[src/rtl/uart_pkg.sv]
// Shared UART command-path types: 24-bit command packet, opcodes and receive bit-FSM states.
// Pure type/constant package; no logic, no latency, no flow control.
package uart_pkg;

  typedef struct packed {
    logic [7:0] opcode;
    logic [7:0] addr;
    logic [7:0] data;
  } cmd_packet_t;

  localparam logic [7:0] CMD_READ  = 8'h01;
  localparam logic [7:0] CMD_WRITE = 8'h02;

  typedef enum logic [2:0] {
    IDLE,
    START,
    DATA,
    STOP,
    BREAK
  } rx_state_t;

endpackage

[src/rtl/uart_rx_byte.sv]
// 8N1 byte deserializer: 2-flop rx synchronizer, oversampled bit FSM, LSB-first shift register.
// byte_valid/frame_err rise 1 clk after the stop-sampling tick; never stalls, no backpressure.
module uart_rx_byte
  import uart_pkg::*;
#(
  parameter int OVERSAMPLE = 16
) (
  input  logic       clk,
  input  logic       rst,
  input  logic       sample_tick,
  input  logic       rx,
  output logic [7:0] byte_data,
  output logic       byte_valid,
  output logic       frame_err,
  output logic       start_det,
  output logic       rx_idle
);

  localparam int             CW        = $clog2(OVERSAMPLE);
  localparam logic [CW-1:0]  HALF_LAST = CW'(OVERSAMPLE / 2 - 1);
  localparam logic [CW-1:0]  FULL_LAST = CW'(OVERSAMPLE - 1);

  rx_state_t     state, state_nxt;
  logic          sync1, rx_s, armed;
  logic [CW-1:0] tick_cnt;
  logic [2:0]    bit_cnt;
  logic [7:0]    shift;
  logic          cnt_clr, bit_smp, byte_done, frm_bad;

  // armed blocks a line held low across reset release from looking like a start bit
  always_ff @(posedge clk or negedge rst) begin
    if (!rst) begin
      sync1 <= 1'b1;
      rx_s  <= 1'b1;
      armed <= 1'b0;
    end else begin
      sync1 <= rx;
      rx_s  <= sync1;
      if (sample_tick && rx_s) armed <= 1'b1;
    end
  end

  always_ff @(posedge clk or negedge rst) begin
    if (!rst) state <= IDLE;
    else      state <= state_nxt;
  end

  always_comb begin
    state_nxt = state;
    cnt_clr   = 1'b0;
    bit_smp   = 1'b0;
    byte_done = 1'b0;
    frm_bad   = 1'b0;
    start_det = 1'b0;
    if (sample_tick) begin
      case (state)
        IDLE: if (armed && !rx_s) begin
          state_nxt = START;
          cnt_clr   = 1'b1;
          start_det = 1'b1;
        end
        START: if (tick_cnt == HALF_LAST) begin
          cnt_clr   = 1'b1;
          state_nxt = rx_s ? IDLE : DATA;
        end
        DATA: if (tick_cnt == FULL_LAST) begin
          cnt_clr = 1'b1;
          bit_smp = 1'b1;
          if (bit_cnt == 3'd7) state_nxt = STOP;
        end
        STOP: if (tick_cnt == FULL_LAST) begin
          cnt_clr = 1'b1;
          if (rx_s) begin
            byte_done = 1'b1;
            state_nxt = IDLE;
          end else begin
            frm_bad   = 1'b1;
            state_nxt = BREAK;
          end
        end
        BREAK: if (rx_s) state_nxt = IDLE;
        default: state_nxt = IDLE;
      endcase
    end
  end

  always_ff @(posedge clk or negedge rst) begin
    if (!rst) begin
      tick_cnt   <= '0;
      bit_cnt    <= '0;
      shift      <= '0;
      byte_valid <= 1'b0;
      frame_err  <= 1'b0;
    end else begin
      byte_valid <= byte_done;
      frame_err  <= frm_bad;
      if (sample_tick) tick_cnt <= cnt_clr ? '0 : tick_cnt + CW'(1);
      if (state != DATA) bit_cnt <= '0;
      else if (bit_smp)  bit_cnt <= bit_cnt + 3'd1;
      if (bit_smp) shift <= {rx_s, shift[7:1]};
    end
  end

  assign byte_data = shift;
  assign rx_idle   = (state == IDLE);

endmodule

[src/rtl/uart_rx.sv]
// UART receive front end: groups 8N1 bytes into cmd_packet_t and writes them to the command FIFO.
// cmd_wr_en rises 2 clks after the last stop-bit tick; FIFO full drops the packet with overflow_err.
module uart_rx
  import uart_pkg::*;
#(
  parameter int OVERSAMPLE   = 16,
  parameter int PKT_BYTES    = 3,
  parameter int TIMEOUT_BITS = 32
) (
  input  logic        clk,
  input  logic        rst,
  input  logic        sample_tick,
  input  logic        rx,
  input  logic        cmd_fifo_full,
  output cmd_packet_t cmd_wr_data,
  output logic        cmd_wr_en,
  output logic        frame_err,
  output logic        overflow_err,
  output logic        timeout_err
);

  localparam int            TO_TICKS = TIMEOUT_BITS * OVERSAMPLE;
  localparam int            TW       = $clog2(TO_TICKS + 1);
  localparam logic [TW-1:0] TO_LAST  = TW'(TO_TICKS - 1);
  localparam logic [1:0]    LAST_IDX = 2'(PKT_BYTES - 1);

  logic [7:0]    byte_data;
  logic          byte_valid, byte_ferr, start_det, rx_idle;
  logic [1:0]    idx;
  logic [7:0]    opcode_q, addr_q;
  logic [TW-1:0] idle_cnt;
  logic          to_hit;

  uart_rx_byte #(.OVERSAMPLE(OVERSAMPLE)) u_byte (
    .clk        (clk),
    .rst        (rst),
    .sample_tick(sample_tick),
    .rx         (rx),
    .byte_data  (byte_data),
    .byte_valid (byte_valid),
    .frame_err  (byte_ferr),
    .start_det  (start_det),
    .rx_idle    (rx_idle)
  );

  assign frame_err = byte_ferr;
  assign to_hit    = sample_tick && rx_idle && (idx != 2'd0) && (idle_cnt == TO_LAST);

  // framer: a frame error, a completed packet or a timeout all realign to byte 0
  always_ff @(posedge clk or negedge rst) begin
    if (!rst) begin
      idx          <= '0;
      opcode_q     <= '0;
      addr_q       <= '0;
      cmd_wr_data  <= '0;
      cmd_wr_en    <= 1'b0;
      overflow_err <= 1'b0;
      timeout_err  <= 1'b0;
    end else begin
      cmd_wr_en    <= 1'b0;
      overflow_err <= 1'b0;
      timeout_err  <= 1'b0;
      if (byte_ferr) begin
        idx <= '0;
      end else if (byte_valid) begin
        case (idx)
          2'd0:    opcode_q <= byte_data;
          2'd1:    addr_q   <= byte_data;
          default: ;
        endcase
        if (idx == LAST_IDX) begin
          idx <= '0;
          if (cmd_fifo_full) begin
            overflow_err <= 1'b1;
          end else begin
            cmd_wr_en   <= 1'b1;
            cmd_wr_data <= {opcode_q, addr_q, byte_data};
          end
        end else begin
          idx <= idx + 2'd1;
        end
      end else if (to_hit) begin
        idx         <= '0;
        timeout_err <= 1'b1;
      end
    end
  end

  always_ff @(posedge clk or negedge rst) begin
    if (!rst) begin
      idle_cnt <= '0;
    end else if (start_det || idx == 2'd0 || to_hit) begin
      idle_cnt <= '0;
    end else if (sample_tick && rx_idle) begin
      idle_cnt <= idle_cnt + TW'(1);
    end
  end

endmodule

[config.mk]
export PLATFORM = ihp-sg13g2
export DESIGN_NAME = uart_rx
export DESIGN_NICKNAME = d
export VERILOG_FILES = /design/src/rtl/uart_pkg.sv /design/src/rtl/uart_rx_byte.sv /design/src/rtl/uart_rx.sv
export SDC_FILE = /design/constraint.sdc
export NUM_CORES = 1
export LEC_CHECK = 0
export ABC_AREA = 1
export BUFFER_PORTS_ARGS = -buffer_cell sg13g2_buf_2
export CAP_MARGIN = 10
export CORE_ASPECT_RATIO = 0.7
export CORE_MARGIN = 20
export CORE_UTILIZATION = 54
export CTS_CLUSTER_SIZE = 7
export DETAILED_ROUTE_END_ITERATION = 16
export PLACE_DENSITY = 0.77
export SYNTH_ARGS = -nofsm -noshare
export SYNTH_HDL_FRONTEND = slang
export SYNTH_SLANG_ARGS = --single-unit
export TNS_END_PERCENT = 5
[constraint.sdc]
create_clock -name clk -period 2.09 [get_ports clk]
set_input_delay 0.209 -clock clk [delete_from_list [all_inputs] [get_ports clk]]
set_output_delay 0.209 -clock clk [all_outputs]
set_load 0.01 [all_outputs]
==> results of run 1 <==
==> cell type report <==
cell class	count	area, sq um	share of cell area, %
inverter	30	165	2.43
clock inverter	2	10.9	0.160
clock buffer	17	392	5.78
sequential	78	3820	56.3
timing repair buffer	58	490	7.22
multi-input combinational	201	1910	28.1
==> layer usage <==
metal   part of all wire [%]  wire, um
Metal5                     0         0
Metal3                    49      4150
Metal2                    51      4320
Metal4                  0.46        39
==> kinds of logic after synthesis <==
kind of cell | count (synthesis)
compound gates | 46
xor+xnor | 6
buf+inv | 40
flops | 78
mux | 16
simple gates | 133
==> how the worst min path moves through the flow <==
stage,end,from,cells past startpoint
finish,overflow_err,cmd_fifo_full,2
detailed placement,u_byte.rx_s,u_byte.sync1,0
CTS,overflow_err,cmd_fifo_full,2
floorplan,u_byte.rx_s,u_byte.sync1,0
global route,overflow_err,cmd_fifo_full,2
global placement,u_byte.rx_s,u_byte.sync1,0
==> power by group through the flow <==
stage          logic, mW  registers [mW]  clock network [mW]
6_report           0.265            2.19               0.940
3_5_place_dp       0.264            2.21                   0
5_1_grt            0.304            2.20                1.01
2_1_floorplan      0.205            2.20                   0
3_3_place_gp       0.255            2.21                   0
4_1_cts            0.267            2.19               0.955
==> per-stage QoR <==
stage / std cells / setup WS, ps / power (mW) / instance area (sq um)
6_report: 386 / 876 / 3.40 / 6790
2_1_floorplan: 319 / 1160 / 2.40 / 6060
4_1_cts: 386 / 884 / 3.41 / 6790
3_3_place_gp: 366 / 933 / 2.46 / 6370
3_5_place_dp: 366 / 895 / 2.48 / 6370
5_1_grt: 386 / 773 / 3.51 / 6790
==> Yosys cell counts <==
cell | n | area share [%]
nor2b_1 | 3 | 0.45
nor2b_2 | 1 | 0.21
nor3_1 | 5 | 0.75
nor4_2 | 1 | 0.36
nand2b_1 | 11 | 1.6
buf_8 | 2 | 0.78
buf_1 | 1 | 0.12
o21ai_1 | 37 | 5.5
nor2_2 | 3 | 0.54
mux2_1 | 16 | 4.8
nor2_1 | 18 | 2.2
buf_4 | 3 | 0.72
nand2_2 | 4 | 0.72
nor4_1 | 1 | 0.18
inv_2 | 1 | 0.12
nand4_1 | 4 | 0.72
inv_1 | 29 | 2.6
a21oi_1 | 8 | 1.2
buf_2 | 3 | 0.45
xnor2_1 | 3 | 0.72
xor2_1 | 3 | 0.72
a21oi_2 | 1 | 0.24
dfrbpq_1 | 78 | 63
nand2_1 | 65 | 7.8
nand3_1 | 14 | 2.1
and2_1 | 1 | 0.15
nand2b_2 | 1 | 0.24
buf_16 | 1 | 0.75
nor3_2 | 1 | 0.27
==> flip-flops by register name, indices dropped and copies added, names as in the netlist <==
name / cells
addr_q: 8
cmd_wr_data: 24
cmd_wr_en: 1
idle_cnt: 10
idx: 2
opcode_q: 8
overflow_err: 1
timeout_err: 1
u_byte.armed: 1
u_byte.bit_cnt: 3
u_byte.byte_data: 8
u_byte.byte_valid: 1
u_byte.frame_err: 1
u_byte.rx_s: 1
u_byte.state: 3
u_byte.sync1: 1
u_byte.tick_cnt: 4
==> worst max-delay path, delay by kind of cell, from the launching register on <==
family / cells / cell delay (ps)
flops: 1 / 210
buf+inv: 3 / 350
compound gates: 1 / 100
simple gates: 4 / 420
==> results by group, run 1 <==
Run status
  • Status: finished with violations
  • Failing checks: max-fanout violations

Critical path
  • CP Capture Point: u_byte.byte_data[0]
  • CP peak stage delay: 210 ps
  • Crit-path max FO: 8
  • Crit path top cell by count: buf_1
  • Setup CP Type: register to register
  • R2R setup slack: 880 ps
  • R2R cell count: 8
  • RR Endpoint: u_byte.byte_data[0]
  • Critical path arrival: 1410 ps
  • Start of the worst register-to-register path: u_byte.tick_cnt[0]
  • Worst path cell trace: nand3_1 -> nor2_2 -> inv_2 -> nor2b_2 -> nand2b_2 -> buf_1 -> buf_1 -> o21ai_1
  • Startpoint types: register
  • Worst Setup End Kind: register
  • Crit path max-delay cell type: dfrbpq_1
  • Critical Path RT: 2290 ps
  • CP startpoint: u_byte.tick_cnt[0]

Global route
  • GRT Metal4 Usage: 0%
  • Gr usage total: 5.79%
  • Gr busiest metal: Metal2
  • Initial antenna violation count: 0
  • Vias in the first global route: 2375
  • Largest net degree at the start of global routing: 17
  • Routing usage on Metal2: 13.5%
  • Routing usage on Metal3: 10.1%
  • Grt total ovfl: 0
  • First-pass GRT wire length: 14100 um

Floorplanning
  • CORE AREA: 10500 sq um
  • Die Height: 129 um
  • Starting Density: 57.8%
  • Ports: 33
  • Rows: 22
  • Die Width: 167 um
  • Die footprint: 21400 sq um
  • # Taps: 0

Route
  • Iteration-0 DRC Markers: 94
  • Via/cell ratio: 5.78
  • Pre-antenna DRT Iters: 4
  • WL per Instance: 22.1 um
  • DRC: 0
  • Drt total wl: 8510 um
  • Routed Antenna Nets: 0
  • DR vias: 2231

Yosys
  • Syn_area_per_cell: 19.0 sq um
  • Post-synthesis mux area share: 4.79%
  • Synth Cell Area: 6060 sq um
  • Area fraction in compound gates after synthesis: 6.97%
  • Sequential cell area fraction in the yosys report: 63.0%
  • #FFs+latches synth: 78
  • Syn nets: 324
  • Yosys cell types: 29
  • Ys Warns: 1
  • Xor/xnor cell area share of the yosys netlist: 1.44%
  • Simple-Gate Fraction of Synth Area: 18.3%
  • Cells after synthesis: 319
  • Largest family of logic cells by synthesized area: simple AND/OR/NAND/NOR gates

Power
  • Internal: 2.83 mW
  • Worst vdd ir: 0.00666 V
  • Net Sw Power: 0.569 mW
  • Static leakage: 278 nW
  • PD cells: 500 nW/um^2
  • Comb pwr share: 7.8%
  • Clock group share of total power: 27.7%
  • Net Sw Frac: 16.8%
  • Part of the power in registers: 64.5%

Timing
  • RSZ-0062 raised after global routing: no
  • Worst hold slack: 48.7 ps
  • Slew Limit Fails: 0
  • Fmax: 0.824 GHz
  • Max-fanout violation count: 1
  • Setup TNS: 0 ps
  • Worst-Margin Slew: 233 ps
  • Slew margin rel.: 90.7%
  • Minimum clock period: 1210 ps
  • Final hold viol count: 0
  • Setup Skew: 6.23 ps
  • Ratio of final minimum period to clock period: 58.1%
  • Setup violators final: 0

Final layout
  • P&R area growth vs syn: 11.9%
  • Fraction of layout cells with a size suffix above 1: 16.3%
  • Most frequent cells in the layout: dfrbpq_1 (78), nand2_1 (65), o21ai_1 (37), buf_2 (33), inv_1 (31)
  • Fillers: 486
  • ANT cells: 0
  • Final nets: 391
  • Final core occ: 64.6%
  • Most common cell after layout, fill and taps aside: dfrbpq_1

Clock network
  • H-tree levels: 4
  • Root Buffer Master: buf_4
  • Post-cts sizing count: 0
  • Clock buffer depth: 2
  • Clock sink count: 78
  • Clock slew at reported path FFs: 30 ps
  • Number of CTS-inserted buffers: 17
  • Clock Latency Late Sink: 330 ps
  • Setup bufs post-CTS: 0
  • CTS tree: built
  • Cts hold-fix bufs: 1

Placed design
  • IO buf count: 32
  • GPL Wtd Cong: 0.511
  • Final HPWL DP: 6620 um

Worst hold path
  • Worst min path class: input port to register

Run
  • Max Cap Viol: 0
Note: power is estimated with default switching activity, not from simulation.
==> run 2: changes to the inputs <==
--- a/config.mk
+++ b/config.mk
@@ -10,7 +10,7 @@
 export CAP_MARGIN = 10
 export CORE_ASPECT_RATIO = 0.7
 export CORE_MARGIN = 20
-export CORE_UTILIZATION = 54
+export CORE_UTILIZATION = 52
 export CTS_CLUSTER_SIZE = 7
 export DETAILED_ROUTE_END_ITERATION = 16
 export PLACE_DENSITY = 0.77
==> constraint.sdc (replaced) <==
create_clock -name clk -period 1.09 [get_ports clk]
set_input_delay 0.109 -clock clk [delete_from_list [all_inputs] [get_ports clk]]
set_output_delay 0.109 -clock clk [all_outputs]
set_load 0.01 [all_outputs]
==> results by group, run 2 (synthesized netlist as in run 1, its figures left out) <==
Run status
  • Status: finished with violations
  • Failing checks: max-fanout violations

Placed design
  • Setup WS pre-CTS: 64.7 ps (-830 ps)
  • Area after DPL: 6550 sq um (+2.9%)
  • Final HPWL DP: 6710 um (+1.3%)
  • GPL Wtd Cong: 0.467 (-8.7%)
  • IO buf count: 32 (unchanged)

Power
  • Comb pwr share: 9.4% (+1.6 points)
  • Static leakage: 304 nW (+9.4%)
  • Part of the power in registers: 63.2% (-1.3 points)
  • Clock group share of total power: 27.4% (-0.3 points)
  • Net Sw Power: 1.13 mW (+99%)
  • Internal: 5.50 mW (+95%)
  • Worst vdd ir: 0.0145 V (+120%)
  • Net Sw Frac: 17.0% (+0.28 points)
  • PD cells: 938 nW/um^2 (+87%)
  • PnR Total Power: 6.64 mW (+95%)

Critical path
  • Buffer and inverter count on the worst path: 2 (-1)
  • Worst Setup End Kind: register
  • Crit-path max FO: 8 (unchanged)
  • CP peak stage delay: 190 ps (-20 ps)
  • Critical Path RT: 1290 ps (-1000 ps)
  • Setup CP Type: register to register
  • Worst path cell trace: nor2_2 -> buf_1 -> nand2_1 -> nand2b_2 -> buf_4 -> o21ai_1
  • Crit-path leading delay family: simple AND/OR/NAND/NOR gates
  • Crit path max-delay cell type: dfrbpq_2
  • Critical path arrival: 1230 ps (-180 ps)
  • Startpoint types: register

Global route
  • Grt total ovfl: 0 (unchanged)
  • Gr usage total: 5.72% (-0.073 points)
  • Largest net degree at the start of global routing: 17 (unchanged)
  • Initial antenna violation count: 0 (unchanged)
  • Vias in the first global route: 2387 (+0.51%)
  • Routing usage on Metal3: 9.50% (-0.62 points)
  • Gr busiest metal: Metal2
  • GRT Metal4 Usage: 0% (unchanged)
  • First-pass GRT wire length: 14300 um (+1.1%)
  • Routing usage on Metal2: 13.8% (+0.37 points)

Route
  • Routed Antenna Nets: 0 (unchanged)
  • WL Metal2: 4530 um (+5.0%)
  • Metal4 wire length: 298 um (+660%)
  • Routed length on Metal3: 3980 um (-4.2%)
  • Drt total wl: 8810 um (+3.5%)
  • DRC: 0 (unchanged)
  • WL per Instance: 21.8 um (-1.3%)
  • Iteration-0 DRC Markers: 132 (+40%)
  • DR vias: 2366 (+6.1%)
  • Pre-antenna DRT Iters: 4 (unchanged)
  • Via/cell ratio: 5.84 (+1.1%)

Floorplanning
  • # Taps: 0 (unchanged)
  • CORE AREA: 11200 sq um (+6.5%)
  • Die Height: 130 um (+1.3%)
  • Die Width: 169 um (+1.4%)
  • Ports: 33 (unchanged)
  • Starting Density: 54.2% (-3.5 points)
  • Die footprint: 22000 sq um (+2.8%)
  • Rows: 23 (+4.5%)

Clock network
  • Clock buffer depth: 2 (unchanged)
  • Root Buffer Master: buf_4
  • CTS tree: built
  • Clock slew at reported path FFs: 30 ps (about the same)
  • Clock sink count: 78 (unchanged)
  • Number of CTS-inserted buffers: 17 (unchanged)
  • H-tree levels: 4 (unchanged)
  • Clock Latency Late Sink: 340 ps (about the same)

Timing
  • Setup Skew: 5.47 ps (-0.752 ps)
  • Setup violators final: 0 (unchanged)
  • Slew margin rel.: 91.0% (+0.32 points)
  • Ratio of final minimum period to clock period: 94.2% (+36 points)
  • Slew Limit Fails: 0 (unchanged)
  • Worst-Margin Slew: 225 ps (-7.95 ps)
  • RSZ-0062 raised after global routing: yes
  • Final hold viol count: 0 (unchanged)
  • Max-fanout violation count: 1 (unchanged)
  • Setup ws final: 63.5 ps (-812 ps)
  • Fmax: 0.974 GHz (+18%)
  • Minimum clock period: 1030 ps (-188 ps)

Run
  • Max Cap Viol: 0 (unchanged)

Worst hold path
  • Worst min path class: input port to asynchronous set/reset pin

Final layout
  • Most frequent cells in the layout: dfrbpq_1 (76), nand2_1 (62), buf_2 (39), o21ai_1 (37), inv_1 (31)
  • Seq. cell area: 3820 sq um (about the same)
  • Max reg flops: 24 (unchanged)
  • Reg with most FFs: cmd_wr_data
  • P&R area growth vs syn: 16.7%
  • Fraction of layout cells with a size suffix above 1: 21.2% (+4.9 points)
  • Most common cell after layout, fill and taps aside: dfrbpq_1
  • Fillers: 537 (+10%)
  • ANT cells: 0 (unchanged)
  • Design area: 7070 sq um (+4.3%)
  • Final nets: 410 (+4.9%)
  • Biggest regs: cmd_wr_data: 24 flops, idle_cnt: 10 flops
  • Multi-input gate area: 1930 sq um (+0.95%)
run 2: worst paths after layout:
kind	end	startpoint	slack (ps)	cells after the start
setup / recovery	u_byte.byte_data[0]	u_byte.state[2]	60	6
hold / removal	addr_q[6]	rst	20	1
setup reg to reg	u_byte.byte_data[0]	u_byte.state[2]	60	6
hold reg to reg	u_byte.rx_s	u_byte.sync1	190	0
max in group asynchronous	cmd_wr_data[18]	rst	660	3
min in group clk	u_byte.rx_s	u_byte.sync1	190	0
run 2: area by class of cell:
class	instances	share of cell area, %
Sequential cell	78	54.1
Timing Repair Buffer	77	10.7
Multi-Input combinational cell	201	27.2
Clock inverter	2	0.154
Clock buffer	17	5.54
Inverter	30	2.33
run 2: metal layers:
layer	share of wire, %	up-vias
Metal1	-	1274
Metal2	51	1042
Metal3	45	50
Metal4	3.4	0
Metal5	0	-
run 2: worst register-to-register path, stage delays in order (launching register included):
cell	delay (ps)
dfrbpq_2	190
nor2_2	100
buf_1	90
nand2_1	100
nand2b_2	190
buf_4	130
o21ai_1	90
run 2: timing repair:
item / in CTS / in global routing
setup buffers: 0 / 6
hold endpoints to repair: 3 / 0
endpoints found under the setup margin: 0 / 15
hold buffers: 3 / 0
gates resized for setup: 0 / 9
run 2: power by group through the flow:
stage,Combinational [mW],Sequential (mW),Clock (mW)
6_report,0.625,4.19,1.82
5_1_grt,0.702,4.21,1.95
2_1_floorplan,0.393,4.22,0
3_5_place_dp,0.573,4.22,0
4_1_cts,0.582,4.18,1.85
3_3_place_gp,0.557,4.22,0
run 2: through the flow:
stage | setup TNS, ps | hold WS, ps | util (%) | std cells
after CTS | 0 | 17.5 | 62.6 | 399
after detailed placement | 0 | 188 | 58.6 | 377
final | 0 | 24.8 | 63.3 | 405
after global routing | -93.3 | 11.5 | 63.3 | 405
after floorplan | 0 | 160 | - | 319
after global placement | 0 | 185 | 58.6 | 377
==> run 3: changes to the inputs <==
--- a/config.mk
+++ b/config.mk
@@ -6,14 +6,14 @@
 export NUM_CORES = 1
 export LEC_CHECK = 0
 export ABC_AREA = 1
-export BUFFER_PORTS_ARGS = -buffer_cell sg13g2_buf_2
 export CAP_MARGIN = 10
 export CORE_ASPECT_RATIO = 0.7
 export CORE_MARGIN = 20
-export CORE_UTILIZATION = 52
+export CORE_UTILIZATION = 54
 export CTS_CLUSTER_SIZE = 7
 export DETAILED_ROUTE_END_ITERATION = 16
-export PLACE_DENSITY = 0.77
+export DONT_BUFFER_PORTS = 1
+export PLACE_DENSITY = 0.76
 export SYNTH_ARGS = -nofsm -noshare
 export SYNTH_HDL_FRONTEND = slang
 export SYNTH_SLANG_ARGS = --single-unit
==> results by group, run 3 (synthesized netlist as in run 1, its figures left out) <==
Run status
  • Status: finished with violations
  • Failing checks: negative hold slack, max-fanout violations

Placed design
  • Setup WS pre-CTS: -11.8 ps (-76.4 ps)
  • Final HPWL DP: 6080 um (-9.3%)
  • IO buf count: 0 (-100%)
  • Placed insts: 328 (-13%)
  • GPL Wtd Cong: 0.503 (+7.8%)

Final layout
  • Max reg flops: 24 (unchanged)
  • Final core occ: 62.9% (-0.38 points)
  • Final std cells w/o fill: 359 (-11%)
  • Biggest regs: cmd_wr_data: 24 flops, idle_cnt: 10 flops
  • Final nets: 364 (-11%)
  • Fraction of layout cells with a size suffix above 1: 13.6% (-7.6 points)
  • Most frequent cells in the layout: dfrbpq_1 (76), nand2_1 (64), o21ai_1 (37), inv_1 (29), nor2_1 (17)
  • Reg with most FFs: cmd_wr_data
  • ANT cells: 0 (unchanged)
  • P&R area growth vs syn: 8.86%
  • Most common cell after layout, fill and taps aside: dfrbpq_1

Critical path
  • Critical path arrival: 1250 ps (+20 ps)
  • Worst Setup End Kind: register
  • CP startpoint: u_byte.tick_cnt[0]
  • Crit path max-delay cell type: dfrbpq_2
  • CP peak stage delay: 200 ps (about the same)
  • Setup CP Type: register to register
  • Start of the worst register-to-register path: u_byte.tick_cnt[0]
  • Buffer and inverter count on the worst path: 2 (unchanged)
  • Startpoint types: register
  • Critical Path RT: 1280 ps (about the same)
  • Crit-path max FO: 8 (unchanged)
  • Crit-path leading delay family: simple AND/OR/NAND/NOR gates
  • Worst path cell trace: nand3_1 -> nor2_2 -> inv_2 -> nor2b_2 -> nand2b_2 -> buf_4 -> o21ai_1

Timing
  • Slew margin rel.: 92.0% (+0.99 points)
  • RSZ-0062 raised after global routing: yes
  • Setup TNS: 0 ps (unchanged)
  • Setup Skew: 5.06 ps (-0.410 ps)
  • Ratio of final minimum period to clock period: 97.0% (+2.8 points)
  • Final hold viol count: 78 (+78)
  • Worst hold slack: -116 ps (-141 ps)
  • Setup ws final: 32.5 ps (-31.0 ps)
  • Max-fanout violation count: 1 (unchanged)
  • Minimum clock period: 1060 ps (+31.0 ps)
  • Worst-Margin Slew: 200 ps (-24.9 ps)
  • Setup violators final: 0 (unchanged)
  • Slew Limit Fails: 0 (unchanged)
  • Fmax: 0.946 GHz (-2.9%)

Route
  • DRC: 0 (unchanged)
  • Pre-antenna DRT Iters: 4 (unchanged)
  • Routed Antenna Nets: 0 (unchanged)
  • WL per Instance: 24.1 um (+11%)
  • Drt total wl: 8660 um (-1.8%)
  • Via/cell ratio: 6.29 (+7.7%)
  • Iteration-0 DRC Markers: 161 (+22%)
  • DR vias: 2258 (-4.6%)

Clock network
  • H-tree levels: 4 (unchanged)
  • CTS tree: built
  • Root Buffer Master: buf_4
  • Cts hold-fix bufs: 3 (unchanged)
  • Clock buffer depth: 2 (unchanged)
  • Number of CTS-inserted buffers: 17 (unchanged)
  • Clock sink count: 78 (unchanged)
  • Clock Latency Late Sink: 330 ps (about the same)
  • Clock slew at reported path FFs: 30 ps (about the same)

Power
  • Worst vdd ir: 0.0379 V (+160%)
  • Clock group share of total power: 27.7% (+0.3 points)
  • Static leakage: 286 nW (-6.0%)
  • Internal: 5.45 mW (-0.96%)
  • Net Sw Frac: 16.5% (-0.52 points)
  • Comb pwr share: 7.8% (-1.6 points)
  • Net Sw Power: 1.08 mW (-4.6%)
  • PD cells: 989 nW/um^2 (+5.5%)
  • Part of the power in registers: 64.5% (+1.3 points)

Global route
  • Gr usage total: 5.79% (+0.077 points)
  • Vias in the first global route: 2245 (-5.9%)
  • Initial antenna violation count: 0 (unchanged)
  • Grt total ovfl: 0 (unchanged)
  • First-pass GRT wire length: 13800 um (-3.3%)
  • Largest net degree at the start of global routing: 79 (+62)

Floorplanning
  • # Taps: 0 (unchanged)
  • Rows: 22 (-4.3%)
  • CORE AREA: 10500 sq um (-6.1%)
  • Die footprint: 21400 sq um (-2.7%)
  • Ports: 33 (unchanged)
  • Die Width: 167 um (-1.4%)
  • Starting Density: 57.8% (+3.5 points)
  • Die Height: 129 um (-1.3%)

Run
  • Max Cap Viol: 0 (unchanged)

Worst hold path
  • Worst min path class: input port to asynchronous set/reset pin
## run 3: changes by cell type in the layout (fill, tap and decap cells not counted)
cell	previous run	this run
nor2b_1	2	3
buf_4	8	3
nand2b_2	1	2
nand2_1	62	64
nor2b_2	2	1
buf_8	19	16
buf_2	39	10
inv_2	1	3
nand2_2	7	5
nand2b_1	11	10
inv_1	31	29
buf_1	25	16
## run 3: worst register-to-register path, delay by kind of cell (launching register included)
family / cells / stage delay [ps]
AO/OA/AOI/OAI: 1 / 90
buffers and inverters: 2 / 160
flip-flops: 1 / 200
AND/OR/NAND/NOR: 4 / 470
## run 3: what timing repair did
item / CTS / global route
setup endpoints to repair: 2 / 37
setup buffers: 1 / 7
hold endpoints to repair: 87 / 78
resized for setup: 0 / 12
pin swaps: 1 / 6
## run 3: per-stage QoR
step	total power, mW	instance area, sq um
2_1_floorplan	4.61	6060
3_3_place_gp	4.67	6050
3_5_place_dp	4.70	6050
4_1_cts	6.53	6500
5_1_grt	6.75	6600
6_report	6.53	6600
## run 3: routing by layer
layer	wire (um)	vias up	global-route usage (%)
Metal3	3870	37	9.37
Metal4	163	0	0
Metal2	4620	1035	14.5
Metal5	0	-	0
Metal1	-	1186	-
## run 3: power by group through the flow
stage                     Combinational [mW]  Clock, mW  Sequential, mW
final                                  0.509       1.81            4.21
after global routing                   0.573       1.95            4.22
after CTS                              0.478       1.85            4.20
after detailed placement               0.462          0            4.24
after global placement                 0.436          0            4.23
after floorplan                        0.393          0            4.22
## run 3: final cells by class
type                            count  area [sq um]
Inverter                           30           169
Fill cell                         488          3900
Clock inverter                      2          10.9
Multi-Input combinational cell    201          1920
Timing Repair Buffer               31           285
Clock buffer                       17           392
Sequential cell                    78          3820
## run 3: final timing paths
check / endpoint / slack [ps] / depth (start not counted)
max in group asynchronous: cmd_wr_data[8] / 1160 / 0
min in group clk: timeout_err / 30 / 4
worst max-delay path: u_byte.byte_data[2] / 30 / 7
worst max register to register: u_byte.byte_data[2] / 30 / 7
worst min register to register: u_byte.rx_s / 190 / 0
worst min-delay path: cmd_wr_data[6] / -120 / 0
